===== src/rtl/alu_pkg.sv =====
// Shared ALU definitions: opcode width, opcode encoding, default result width.
package alu_pkg;

  localparam int unsigned OP_W     = 3;
  localparam int unsigned RESULT_W = 8;

  typedef enum logic [OP_W-1:0] {
    OpAdd  = 3'd0,
    OpSub  = 3'd1,
    OpAnd  = 3'd2,
    OpOr   = 3'd3,
    OpXor  = 3'd4,
    OpShl  = 3'd5,
    OpShr  = 3'd6,
    OpPass = 3'd7
  } alu_op_e;

endpackage


===== src/rtl/alu_result_buffer.sv =====
// ALU result buffer: first-word-fall-through FIFO of {opcode, result} with a
// valid/ready consumer side and a sticky overflow flag for dropped results.
// Optional feature macro ALU_FLAGS_EN: store a per-entry zero flag and present
// it on out_zero; when undefined, out_zero is tied to 0.
module alu_result_buffer
  import alu_pkg::*;
#(
  parameter int unsigned DEPTH = 4,
  parameter int unsigned WIDTH = RESULT_W
) (
  input  logic                       clk,
  input  logic                       rst,
  input  logic                       in_valid,
  input  logic [WIDTH-1:0]           result,
  input  logic [OP_W-1:0]            op,
  output logic                       in_ready,
  output logic                       out_valid,
  output logic [WIDTH-1:0]           out_data,
  output logic [OP_W-1:0]            out_op,
  input  logic                       out_ready,
  output logic                       out_zero,
  output logic [$clog2(DEPTH):0]     count,
  output logic                       ovf,
  input  logic                       ovf_clr
);

  localparam int unsigned PtrW = $clog2(DEPTH);
  localparam int unsigned CntW = PtrW + 1;

  logic [PtrW-1:0]  wr_ptr_q, wr_ptr_d;
  logic [PtrW-1:0]  rd_ptr_q, rd_ptr_d;
  logic [CntW-1:0]  count_q, count_d;
  logic             ovf_q, ovf_d;

  logic [WIDTH-1:0] data_q [DEPTH];
  logic [OP_W-1:0]  op_q   [DEPTH];

  logic push, pop, drop;

  // Handshake decode; in_ready depends only on occupancy, never on out_ready.
  always_comb begin
    in_ready  = (count_q != CntW'(DEPTH));
    out_valid = (count_q != '0);
    push      = in_valid && in_ready;
    pop       = out_valid && out_ready;
    drop      = in_valid && !in_ready;
  end

  // Next-state: pointers wrap naturally since DEPTH is a power of two.
  always_comb begin
    wr_ptr_d = wr_ptr_q;
    rd_ptr_d = rd_ptr_q;
    count_d  = count_q;
    ovf_d    = ovf_q;
    if (push) wr_ptr_d = wr_ptr_q + PtrW'(1);
    if (pop)  rd_ptr_d = rd_ptr_q + PtrW'(1);
    unique case ({push, pop})
      2'b10:   count_d = count_q + CntW'(1);
      2'b01:   count_d = count_q - CntW'(1);
      default: count_d = count_q;
    endcase
    // A drop in the same cycle as a clear leaves the flag set.
    if (drop)         ovf_d = 1'b1;
    else if (ovf_clr) ovf_d = 1'b0;
  end

  // Control state register with asynchronous reset.
  always_ff @(posedge clk or posedge rst) begin
    if (rst) begin
      wr_ptr_q <= '0;
      rd_ptr_q <= '0;
      count_q  <= '0;
      ovf_q    <= 1'b0;
    end else begin
      wr_ptr_q <= wr_ptr_d;
      rd_ptr_q <= rd_ptr_d;
      count_q  <= count_d;
      ovf_q    <= ovf_d;
    end
  end

  // Entry storage; not reset, contents are don't-care while empty.
  always_ff @(posedge clk) begin
    if (push) begin
      data_q[wr_ptr_q] <= result;
      op_q[wr_ptr_q]   <= op;
    end
  end

`ifdef ALU_FLAGS_EN
  logic zero_q [DEPTH];

  // Zero flag captured at push time alongside the entry.
  always_ff @(posedge clk) begin
    if (push) zero_q[wr_ptr_q] <= (result == '0);
  end

  // Head zero flag.
  always_comb begin
    out_zero = zero_q[rd_ptr_q];
  end
`else
  // No flag storage in this build.
  always_comb begin
    out_zero = 1'b0;
  end
`endif

  // Head entry and status outputs, all from flop state.
  always_comb begin
    out_data = data_q[rd_ptr_q];
    out_op   = op_q[rd_ptr_q];
    count    = count_q;
    ovf      = ovf_q;
  end

endmodule


===== config.mk =====
export PLATFORM = asap7
export DESIGN_NAME = alu_result_buffer
export DESIGN_NICKNAME = d
export VERILOG_FILES = /design/src/rtl/alu_pkg.sv /design/src/rtl/alu_result_buffer.sv
export SDC_FILE = /design/constraint.sdc
export NUM_CORES = 1
export LEC_CHECK = 0
export ABC_AREA = 1
export BUFFER_PORTS_ARGS = -buffer_cell BUFx2_ASAP7_75t_R
export CORE_ASPECT_RATIO = 0.6
export CORE_UTILIZATION = 46
export CORNER = BC
export DETAILED_ROUTE_END_ITERATION = 7
export GPL_ROUTABILITY_DRIVEN = 0
export GPL_TIMING_DRIVEN = 0
export PLACE_DENSITY = 0.63
export RECOVER_POWER = 100
export SYNTH_ARGS = -nofsm -noshare
export SYNTH_HDL_FRONTEND = slang
export SYNTH_SLANG_ARGS = --single-unit

===== constraint.sdc =====
# times in ps, capacitances in fF
create_clock -name clk -period 240 [get_ports clk]
set_input_delay 48 -clock clk [delete_from_list [all_inputs] [get_ports clk]]
set_output_delay 48 -clock clk [all_outputs]
set_load 0.5 [all_outputs]

# Word-level counts from Yosys, hierarchy flattened
# Memories as Yosys holds them, arrays and structs flattened.
# Cells that the tools add are included.
[op_classes] add_sub_neg=4 eq_ne=3 n_mux=5 n_reduce_logical=7
[ops] operator="$pmux 3 s2" count=1
[ops] operator="$add 2x1->2 const B" count=2
[ops] operator="$mux 1" count=4
[ops] operator="$reduce_bool 2->1" count=2
[ops] operator="$add 3x1->3 const B" count=1
[ops] operator="$logic_and 1x1->1" count=3
[ops] operator="$ne 3x3->1 const B" count=1
[ops] operator="$reduce_bool 3->1" count=1
[ops] operator="$sub 3x1->3 const B" count=1
[ops] operator="$eq 2x1->1 const B" count=1
[ops] operator="$eq 2x2->1 const B" count=1
[ops] operator="$logic_not 1->1" count=1
[word_totals] register_bits=8 ramBits=44 inputBits=16 out_inout_bits=18 word_cells=25 mem_count=2
[mem_list] name="data_q" depth=4 width=8 rd=1 rd_clocked_by_memory_dff=0 wr=1 line_no="alu_result_buffer.sv:35" text="logic [WIDTH-1:0] data_q [DEPTH];"
[mem_list] name="op_q" depth=4 width=3 rd=1 rd_clocked_by_memory_dff=0 wr=1 line_no="alu_result_buffer.sv:36" text="logic [OP_W-1:0] op_q [DEPTH];"

# Longest topological paths before layout
# Gate-level depths: netlist (run 1).
[depth] word_depth=4 ltp_mapped=6 depth_no_buf=6

# Worst setup path after synthesis (run 1)
# No wires, ideal clock.
[synth_path] kind="register to output" from="reg rd_ptr_q[1]" to="out out_data[0]" t_arrival_ps=128.1 t_required_ps=192.0 slack_ps=63.9 stages_incl_launch_ff=6 n_path_buf=1 path_cell_list="DFFASRHQNx1 > INVx1 > BUFx2 > AO21x1 > AO21x1 > NAND2x1"
[synth_between] elab_chain_len=1
[synth_rtl] item="start, declared" line_no="alu_result_buffer.sv:31" text="logic [PtrW-1:0] rd_ptr_q, rd_ptr_d;"
[synth_rtl] item="start signal, assigned" line_no="alu_result_buffer.sv:76" text="rd_ptr_q <= rd_ptr_d;"
[synth_rtl] item="$mem_v2 4x8"
[synth_rtl] item="end, declared" line_no="alu_result_buffer.sv:18" text="output logic [WIDTH-1:0] out_data,"
# Every way passes these cells.

# Worst setup path in the final report (run 1)
# Ends and elaborated chain as after synthesis.

==> key figures, run 1 <==
Run status
  – Status: complete, no violations

Final layout
  – Share of post-route cells with drive strength above 1: 0.224
  – Fin nets: 336
  – Post-route non-filler standard cell count: 371
  – Antenna cell count: 0
  – Area growth syn-to-layout: 14.0%
  – Area of the multi-input gates: 17.4 sq um
  – FF/Latch Area: 15.9 sq um
  – Filler instances: 429

Floorplan
  – Die area: 119 sq um
  – Starting density of the core: 0.471
  – Core ar.: 76.9 sq um
  – Row cnt: 25
  – Die height: 8.87 um
  – Boundary Pins: 34
  – Die width: 13.5 um

Clocking
  – Total CTS buffers: 5
  – Worst-case clock buffer depth: 2
  – Clock-pin slew on the worst setup and hold paths: 22 ps
  – H-tree Lvls: 2
  – Worst skew pair latency: 44 ps
  – TritonCTS clock tree: done
  – Root Buffer: BUFx4
  – Clock sink total: 52

Setup path
  – Worst r2r path cells: 6
  – Worst setup SP type: flip-flop
  – CP Cell Sequence: BUFx3, BUFx4f, AO21x1, AO21x1, NAND2x1, BUFx2
  – Max incr delay on CP: 45 ps
  – Crit path DAT: 186 ps
  – CP Capture Type: output pin
  – Required @ worst endpoint: 192 ps
  – Most common cell on crit path: AO21x1
  – Slowest cell on crit path: DFFASRHQNx1
  – Critical setup path kind: flip-flop to output pin
  – Crit path max fanout: 10

Synth
  – Cell count after synthesis: 271
  – Synthesized cell area: 36.2 sq um
  – Sequential fraction of the synthesis area: 0.438
  – YS warnings: 1
  – Synth Register Bits: 52
  – Avg Cell Area, Syn: 0.134 sq um
  – Netlist cell types: 22

Route
  – Drt wl/cell: 1.99 um
  – DRC violations left: 0
  – Detailed Route WL: 738 um
  – Routed vias/inst: 6.94
  – Vias: 2575
  – DR iter-0 viols: 52
  – Final ANT Viol Nets: 0
  – Pre-antenna DRT Iters: 2

STA
  – RSZ-0062 raised after global routing: false
  – Tmin final: 234 ps
  – Final setup skew: 2.68 ps
  – Final setup fails: 0
  – Max Freq: 4.27 GHz
  – Max-slew headroom: 0.833
  – Final setup TNS: 0 ps
  – Period utilisation layout: 0.975
  – Hold Violations, Final: 0
  – Max-slew violation count: 0
  – Worst-Margin Slew: 53.4 ps

Power and ir drop
  – Pwr dens: 48600 nW/um^2
  – VDD IR max: 7.46 mV
  – Leakage: 20.9 nW
  – Pwr Total: 0.00200 W

GRT
  – Largest net degree at the start of global routing: 15
  – Overall routing resource usage: 0.0792
  – First-pass GRT wire length: 1140 um
  – Total global routing overflow: 0
  – Vias in the first global route: 2263

Worst hold path
  – Worst hold path class: primary input to flip-flop
  – Hold depth: 2

Placement
  – Placed insts: 360
  – DP Wirelength: 518 um
  – Port Buffers: 32

Job
  – Max-cap violations: 0
where the power goes:
part	switching [W]	internal [W]	total (W)
combinational	0.000556	0.000538	0.00109
sequential	0.0000996	0.000634	0.000734
clock	0.000101	0.0000755	0.000177
state kept, by name, indices dropped and copies added (netlist names):
name	cells
count	3
data_q	32
op_q	12
ovf	1
rd_ptr_q	2
wr_ptr_q	2
worst max-delay path: cells and delay by family (launching register included):
family,cells,cell delay (ps)
buffers and inverters,3,48
flip-flops,1,45
AO/OA/AOI/OAI,2,35
AND/OR/NAND/NOR,1,9
synth_stat cells:
cell,n,share of area
AND2x2,2,0.0048
AO21x1,88,0.21
AOI21x1,3,0.0097
BUFx2,12,0.024
BUFx3,4,0.0097
BUFx4f,1,0.0032
BUFx6f,3,0.012
DFFASRHQNx1,8,0.084
DFFHQNx1,44,0.35
INVx1,21,0.025
INVx2,1,0.0016
NAND2x1,20,0.048
NAND2x2,1,0.0040
NAND3x1,1,0.0044
NOR2x1,3,0.0072
NOR2x2,2,0.0080
OAI21x1,47,0.15
OAI22x1,1,0.0040
OR4x1,1,0.0028
TIEHIx1,1,0.0012
TIELOx1,1,0.0012
XOR2x2,6,0.027
cells by family after synthesis:
logic type	count (synthesis)	share of synthesized area
AO/OA/AOI/OAI	139	0.377
XOR/XNOR	6	0.0266
buffers and inverters	42	0.0761
flip-flops	52	0.438
other	2	0.00241
AND/OR/NAND/NOR	30	0.0797
timing repair:
action	in CTS	in global routing
setup buffers	3	0
endpoints found under the setup margin	10	10
hold buffers	0	0
resized for setup	1	6
through the flow:
stage               hold slack, ps  instance area, sq um   util  setup WS [ps]
floorplan                     37.8                  36.5      -           63.9
global placement              39.5                  40.3  0.524           37.0
detailed placement            39.6                  40.3  0.524           36.9
CTS                           6.23                  41.4  0.538         0.0835
global route                  5.11                  41.3  0.537           1.12
finish                        5.83                  41.3  0.537           6.05
layout make-up:
cell class                 instances  share of cell area
clock buffer                       8              0.0194
tie                                9             0.00953
tap                               50              0.0353
inverter                          22              0.0233
sequential                        52               0.384
multi-input combinational        175               0.422
timing repair buffer              35              0.0629
buffer                            20              0.0438
cell usage in the layout (no fill, tap or decap), drive strengths merged:
master     Yosys  final
AND2           2      2
AO21          88     88
AOI21          3      3
BUF           20     63
DFFASRHQN      8      8
DFFHQN        44     44
INV           22     22
NAND2         21     21
NAND3          1      1
NOR2           5      5
OAI21         47     47
OAI22          1      1
OR4            1      1
TIEHI          1      8
TIELO          1      1
XOR2           6      6
worst paths after layout:
path                             start      endpoint  slack (ps)
hold / removal                 ovf_clr           ovf           6
setup reg to reg              count[0]  data_q[3][5]          47
max in group asynchronous          rst      count[2]         216
hold reg to reg                    ovf           ovf          40
setup / recovery           rd_ptr_q[1]   out_data[0]           6
min in group asynchronous          rst           ovf          10
metal layers:
metal | GRT usage | vias to the layer above | wire (um)
M1 | - | 1000 | -
M2 | 0.216 | 1413 | 352
M3 | 0.127 | 138 | 298
M4 | 0.0262 | 24 | 65
M5 | 0.0204 | 0 | 21
M6 | 0 | 0 | 0
M7 | 0 | - | 0
No activity file was read; power rests on OpenSTA's default activity.
==> run 2: changes to the inputs <==
Clock period 240 ps to 229 ps, I/O delays scaled along.
==> run 2 against run 1 <==
The flow now finishes with violations (setup timing). Non-clock buffer count rose by 4. Die area did not move. Setup slack worse by 6.1 ps. Sequential power increased by 5.0%. Final area grew 2.2%.
==> key figures, run 2 (synthesized netlist as in run 1, its figures left out) <==
STA
  – Worst-Margin Slew: 53.5 ps
  – Tmin final: 229 ps
  – Max-slew headroom: 0.833
  – Hold Violations, Final: 0
  – Max Freq: 4.37 GHz
  – Final setup fails: 1
  – Worst setup margin: -0.0462 ps
  – Period utilisation layout: 1.00
  – Final setup TNS: -0.0462 ps
  – RSZ-0062 raised after global routing: true
  – Final setup skew: 2.65 ps
  – Max-slew violation count: 0

Route
  – Detailed Route WL: 766 um
  – DR iter-0 viols: 63
  – M4 Wirelength: 69 um
  – Pre-antenna DRT Iters: 3
  – Drt wl/cell: 2.04 um
  – Top routing layer in use: M5
  – Vias: 2618
  – M3 routed wirelength: 313 um
  – Routed vias/inst: 6.98
  – Wire length on M2: 363 um
  – Final ANT Viol Nets: 0
  – DRC violations left: 0

Setup path
  – Required @ worst endpoint: 183 ps
  – CP Capture Type: output pin
  – Crit path DAT: 183 ps
  – Crit path max fanout: 5
  – Worst r2r path cells: 6
  – Worst setup SP type: flip-flop
  – Critical setup path kind: flip-flop to output pin

Run status
  – Status: finished with violations
  – Violated checks: setup timing

Floorplan
  – Boundary Pins: 34
  – Row cnt: 25
  – Die height: 8.87 um
  – Starting density of the core: 0.471
  – Core ar.: 76.9 sq um
  – Die width: 13.5 um
  – Die area: 119 sq um

Power and ir drop
  – Pwr dens: 51800 nW/um^2
  – Pwr Total: 0.00219 W
  – Leakage: 21.8 nW
  – VDD IR max: 7.88 mV

Final layout
  – Area growth syn-to-layout: 16.4%
  – Top reg by flops: data_q
  – Core Util, Final: 0.548
  – Most common cell after layout, fill and taps aside: AO21x1
  – Max reg flops: 32
  – Fin nets: 340
  – Share of post-route cells with drive strength above 1: 0.240
  – Filler instances: 418
  – Antenna cell count: 0
  – Most frequent cells in the layout: AO21x1, OAI21x1, DFFHQNx1

GRT
  – First-pass GRT wire length: 1150 um
  – Vias in the first global route: 2275
  – Overall routing resource usage: 0.0794
  – Total global routing overflow: 0
  – Largest net degree at the start of global routing: 15

Worst hold path
  – Worst hold path class: primary input to flip-flop
  – Hold depth: 2

Clocking
  – TritonCTS clock tree: done
  – Total CTS buffers: 5
  – Root Buffer: BUFx4
  – H-tree Lvls: 2
  – Worst-case clock buffer depth: 2
  – Worst skew pair latency: 44 ps
  – Clock sink total: 52
  – Clock-pin slew on the worst setup and hold paths: 21 ps

Job
  – Max-cap violations: 0

Placement
  – DP Wirelength: 518 um
  – Port Buffers: 32
  – Pre-CTS WS: 28.1 ps
==> run 2: cell type report <==
type | instances | area, sq um | area share
buffer | 20 | 1.94 | 0.0460
clock buffer | 8 | 0.802 | 0.0190
inverter | 22 | 0.991 | 0.0235
multi-input combinational | 175 | 17.4 | 0.413
sequential | 52 | 15.9 | 0.376
tap | 50 | 1.46 | 0.0346
tie | 9 | 0.394 | 0.00933
timing repair buffer | 39 | 3.32 | 0.0788
==> run 2: power by group <==
group          switching [W]  leakage, nW  total [W]  internal, W
sequential          0.000107         7.77   0.000771     0.000665
clock               0.000108        0.587   0.000187    0.0000791
combinational       0.000600         13.4    0.00123     0.000628
==> run 2: what timing repair did <==
| item | in CTS | in global routing |
|---|---|---|
| setup buffers | 3 | 1 |
| pin swaps | 1 | 16 |
| resized for setup | 9 | 26 |
| hold buffers | 0 | 0 |
| cloned | 0 | 3 |
| endpoints found under the setup margin | 11 | 11 |
==> run 2: worst max-delay path, cell delays in order, from the launching register on <==
cell	delay (ps)
DFFASRHQNx1	48
BUFx3	21
BUFx6f	15
AO21x1	15
AO21x1	17
NAND2x1	8
BUFx3	13
==> run 2: path summary, 6_finish.rpt <==
kind / start / to / slack (ps)
min: ovf_clr / ovf / 4
max reg2reg: count[0] / op_q[3][2] / 36
min reg2reg: ovf / ovf / 40
max in group asynchronous: rst / count[2] / 207
max: rd_ptr_q[1] / out_data[0] / -0.05
min in group asynchronous: rst / ovf / 9
==> run 2: stage by stage <==
stage / instance area, sq um / instances / hold WS, ps
floorplan: 36.5 / 278 / 37.8
global placement: 40.3 / 360 / 39.5
detailed placement: 40.3 / 360 / 39.6
CTS: 41.7 / 371 / 4.03
global route: 42.2 / 375 / 2.91
finish: 42.2 / 375 / 4.32
==> run 2: layer usage <==
| layer | vias up | track usage |
|---|---|---|
| M3 | 140 | 0.128 |
| M5 | 0 | 0.0204 |
| M4 | 24 | 0.0262 |
| M7 | - | 0 |
| M2 | 1446 | 0.215 |
| M6 | 0 | 0 |
| M1 | 1008 | - |
==> run 3: changes to the inputs <==
Settings changed: ABC_AREA 1 to default, CORE_UTILIZATION 46 to 58, PLACE_DENSITY 0.63 to 0.77.
==> run 3 against run 2 <==
The flow still finishes with violations (setup timing). Via count shrank 3.3%. Critical path type unchanged. Sequential share of layout area grew 0.99 points. Synthesized cell count is the same. Non-clock buffer count shrank 3.
==> key figures, run 3 <==
Run status
  – Status: finished with violations
  – Violated checks: setup timing

Synth
  – Top_reg_cell synth: DFFHQNx1
  – Synth Register Bits: 52
  – Cell count after synthesis: 271
  – Synthesized cell area: 36.8 sq um
  – Post-synth top area share: 0.349
  – Count leader, synth: DFFHQNx1
  – Avg Cell Area, Syn: 0.136 sq um
  – YS warnings: 1
  – Sequential fraction of the synthesis area: 0.431
  – Largest cells by area after synthesis: DFFHQNx1, NAND2x1, DFFASRHQNx1
  – Commonest cells in the netlist: DFFHQNx1, NAND2x1, OA21x2
  – Async set-reset flop share out of synthesis: 0.154
  – Netlist cell types: 29
  – Synth area leader: DFFHQNx1

Setup path
  – FF-to-FF setup slack: 32 ps
  – Max incr delay on CP: 47 ps
  – CP Capture Type: output pin
  – Critical setup path kind: flip-flop to output pin
  – Worst setup SP type: flip-flop
  – Worst path top cell family by delay: flip-flops
  – Required @ worst endpoint: 183 ps
  – Slowest cell on crit path: DFFASRHQNx1
  – Reg-to-Reg Start: count[0]
  – Worst Path Buf+Inv: 3
  – Crit path max fanout: 7
  – Worst r2r path cells: 5
  – Crit path DAT: 186 ps
  – CP Cell Sequence: BUFx6f, BUFx4f, NAND2x1, OA211x2, AO21x1, BUFx2
  – FF-to-FF End: op_q[2][0]

STA
  – Worst setup margin: -2.42 ps
  – Worst-Margin Slew: 55.7 ps
  – Period utilisation layout: 1.01
  – Max Freq: 4.32 GHz
  – Max-slew headroom: 0.826
  – Tmin final: 231 ps
  – Final setup TNS: -13.5 ps
  – Hold WS: 3.66 ps
  – Hold Violations, Final: 0
  – Final setup fails: 11
  – Final setup skew: 4.76 ps
  – RSZ-0062 raised after global routing: true
  – Max-slew violation count: 0

Clocking
  – Cts hold-fix bufs: 0
  – Clock-pin slew on the worst setup and hold paths: 35 ps
  – Root Buffer: BUFx2
  – Worst-case clock buffer depth: 2
  – TritonCTS clock tree: done
  – Clock sink total: 52
  – H-tree Lvls: 2
  – Worst skew pair latency: 42 ps
  – Total CTS buffers: 5

Route
  – Routed vias/inst: 6.95
  – Vias: 2531
  – Pre-antenna DRT Iters: 4
  – Final ANT Viol Nets: 0
  – DR iter-0 viols: 49
  – Detailed Route WL: 701 um
  – M3 routed wirelength: 297 um
  – Drt wl/cell: 1.93 um
  – Wire length on M2: 313 um
  – M4 Wirelength: 74 um
  – DRC violations left: 0

Placement
  – Placed Area: 40.6 sq um
  – Port Buffers: 31
  – DP Wirelength: 491 um

Final layout
  – Final instance area: 41.1 sq um
  – Core Util, Final: 0.678
  – Fin nets: 336
  – Area of the multi-input gates: 17.4 sq um
  – Share of post-route cells with drive strength above 1: 0.444
  – Area growth syn-to-layout: 11.7%
  – Most common cell after layout, fill and taps aside: BUFx2
  – Filler instances: 357
  – Top reg by flops: data_q
  – Most frequent cells in the layout: BUFx2, DFFHQNx1, NAND2x1
  – Antenna cell count: 0
  – FF/Latch Area: 15.9 sq um
  – Max reg flops: 32

Worst hold path
  – Hold Path End: ovf
  – Worst hold path class: primary input to flip-flop
  – Beginning of the worst hold path: ovf_clr
  – Hold depth: 2

Floorplan
  – Die height: 8.17 um
  – Starting density of the core: 0.607
  – Row cnt: 22
  – Boundary Pins: 34
  – Core ar.: 60.6 sq um
  – Die area: 100 sq um
  – Die width: 12.3 um

GRT
  – Total global routing overflow: 0
  – Largest net degree at the start of global routing: 16
  – Overall routing resource usage: 0.0874
  – First-pass GRT wire length: 1110 um
  – Vias in the first global route: 2296

Power and ir drop
  – Leakage: 23.9 nW
  – Pwr dens: 47300 nW/um^2
  – VDD IR max: 22.0 mV
  – Pwr Total: 0.00195 W

Job
  – Max-cap violations: 0
run 3: cell types whose count changed in the layout (fill, tap and decap cells not counted), sizes merged, moves of 4 or more:
cell,before,now
AND2,2,13
AND3,0,14
AO21,88,35
AOI21,3,12
BUF,67,62
NAND2,21,39
NOR2,5,13
OA21,0,23
OA211,0,14
OAI21,47,2
XNOR2,0,4
XOR2,6,1
run 3: how the worst max path moves through the flow:
| stage | end | slack [ps] | from | cells after the start |
|---|---|---|---|---|
| 2_1_floorplan | out_data[0] | 60 | rd_ptr_q[0] | 5 |
| 5_1_grt | out_data[2] | -9 | rd_ptr_q[0] | 6 |
| 3_5_place_dp | out_data[1] | 37 | rd_ptr_q[0] | 6 |
| 4_1_cts | out_data[0] | -1 | rd_ptr_q[0] | 6 |
| 6_report | out_op[0] | -2 | rd_ptr_q[0] | 6 |
| 3_3_place_gp | out_data[0] | 38 | rd_ptr_q[0] | 6 |
run 3: logic make-up (layout without fill, tap and decap cells):
group,count (synthesis),after routing,synth area share
XOR/XNOR,5,5,0.0218
other,2,9,0.00238
flip-flops,52,52,0.431
buffers and inverters,42,84,0.0876
AND/OR/NAND/NOR,81,81,0.199
AO/OA/AOI/OAI,89,89,0.258
run 3: report_power, final:
group	internal (W)	switching, W	leakage [nW]	total [W]
sequential	0.000637	0.000124	7.49	0.000761
combinational	0.000595	0.000447	16.1	0.00104
clock	0.0000381	0.000106	0.310	0.000144
total	0.00127	0.000676	23.9	0.00195
run 3: per-layer routing:
| metal | up-vias | part of all wire | GRT usage |
|---|---|---|---|
| M5 | 0 | 0.023 | 0.0156 |
| M2 | 1378 | 0.45 | 0.233 |
| M7 | - | 0 | 0 |
| M3 | 151 | 0.42 | 0.152 |
| M4 | 23 | 0.11 | 0.0276 |
| M1 | 979 | - | - |
| M6 | 0 | 0 | 0 |
run 3: layout make-up:
| type | instances | area share |
|---|---|---|
| Clock buffer | 6 | 0.0106 |
| Timing Repair Buffer | 35 | 0.0663 |
| Inverter | 21 | 0.0238 |
| Multi-Input combinational cell | 175 | 0.424 |
| Buffer | 21 | 0.0465 |
| Tie cell | 9 | 0.00958 |
| Clock inverter | 1 | 0.00177 |
| Sequential cell | 52 | 0.386 |
| Tap cell | 44 | 0.0312 |
run 3: metrics by stage:
stage / cells / setup slack (ps)
detailed placement: 353 / 37.4
floorplan: 278 / 59.7
finish: 364 / -2.42
global placement: 353 / 37.7
CTS: 364 / -1.26
global route: 364 / -8.91
run 3: what timing repair did:
item	in CTS	in global routing
setup buffers	3	0
gates resized for setup	15	2
setup endpoints to repair	11	11
pin swaps	0	0
endpoints found under the hold margin	0	0
gates cloned	1	0
run 3: worst register-to-register path, stage delays in order (launching register included):
cell and delay (ps):
DFFASRHQNx1 67, AND2x2 32, AO211x2 23, BUFx2 30, NAND2x1 18, OA21x2 17
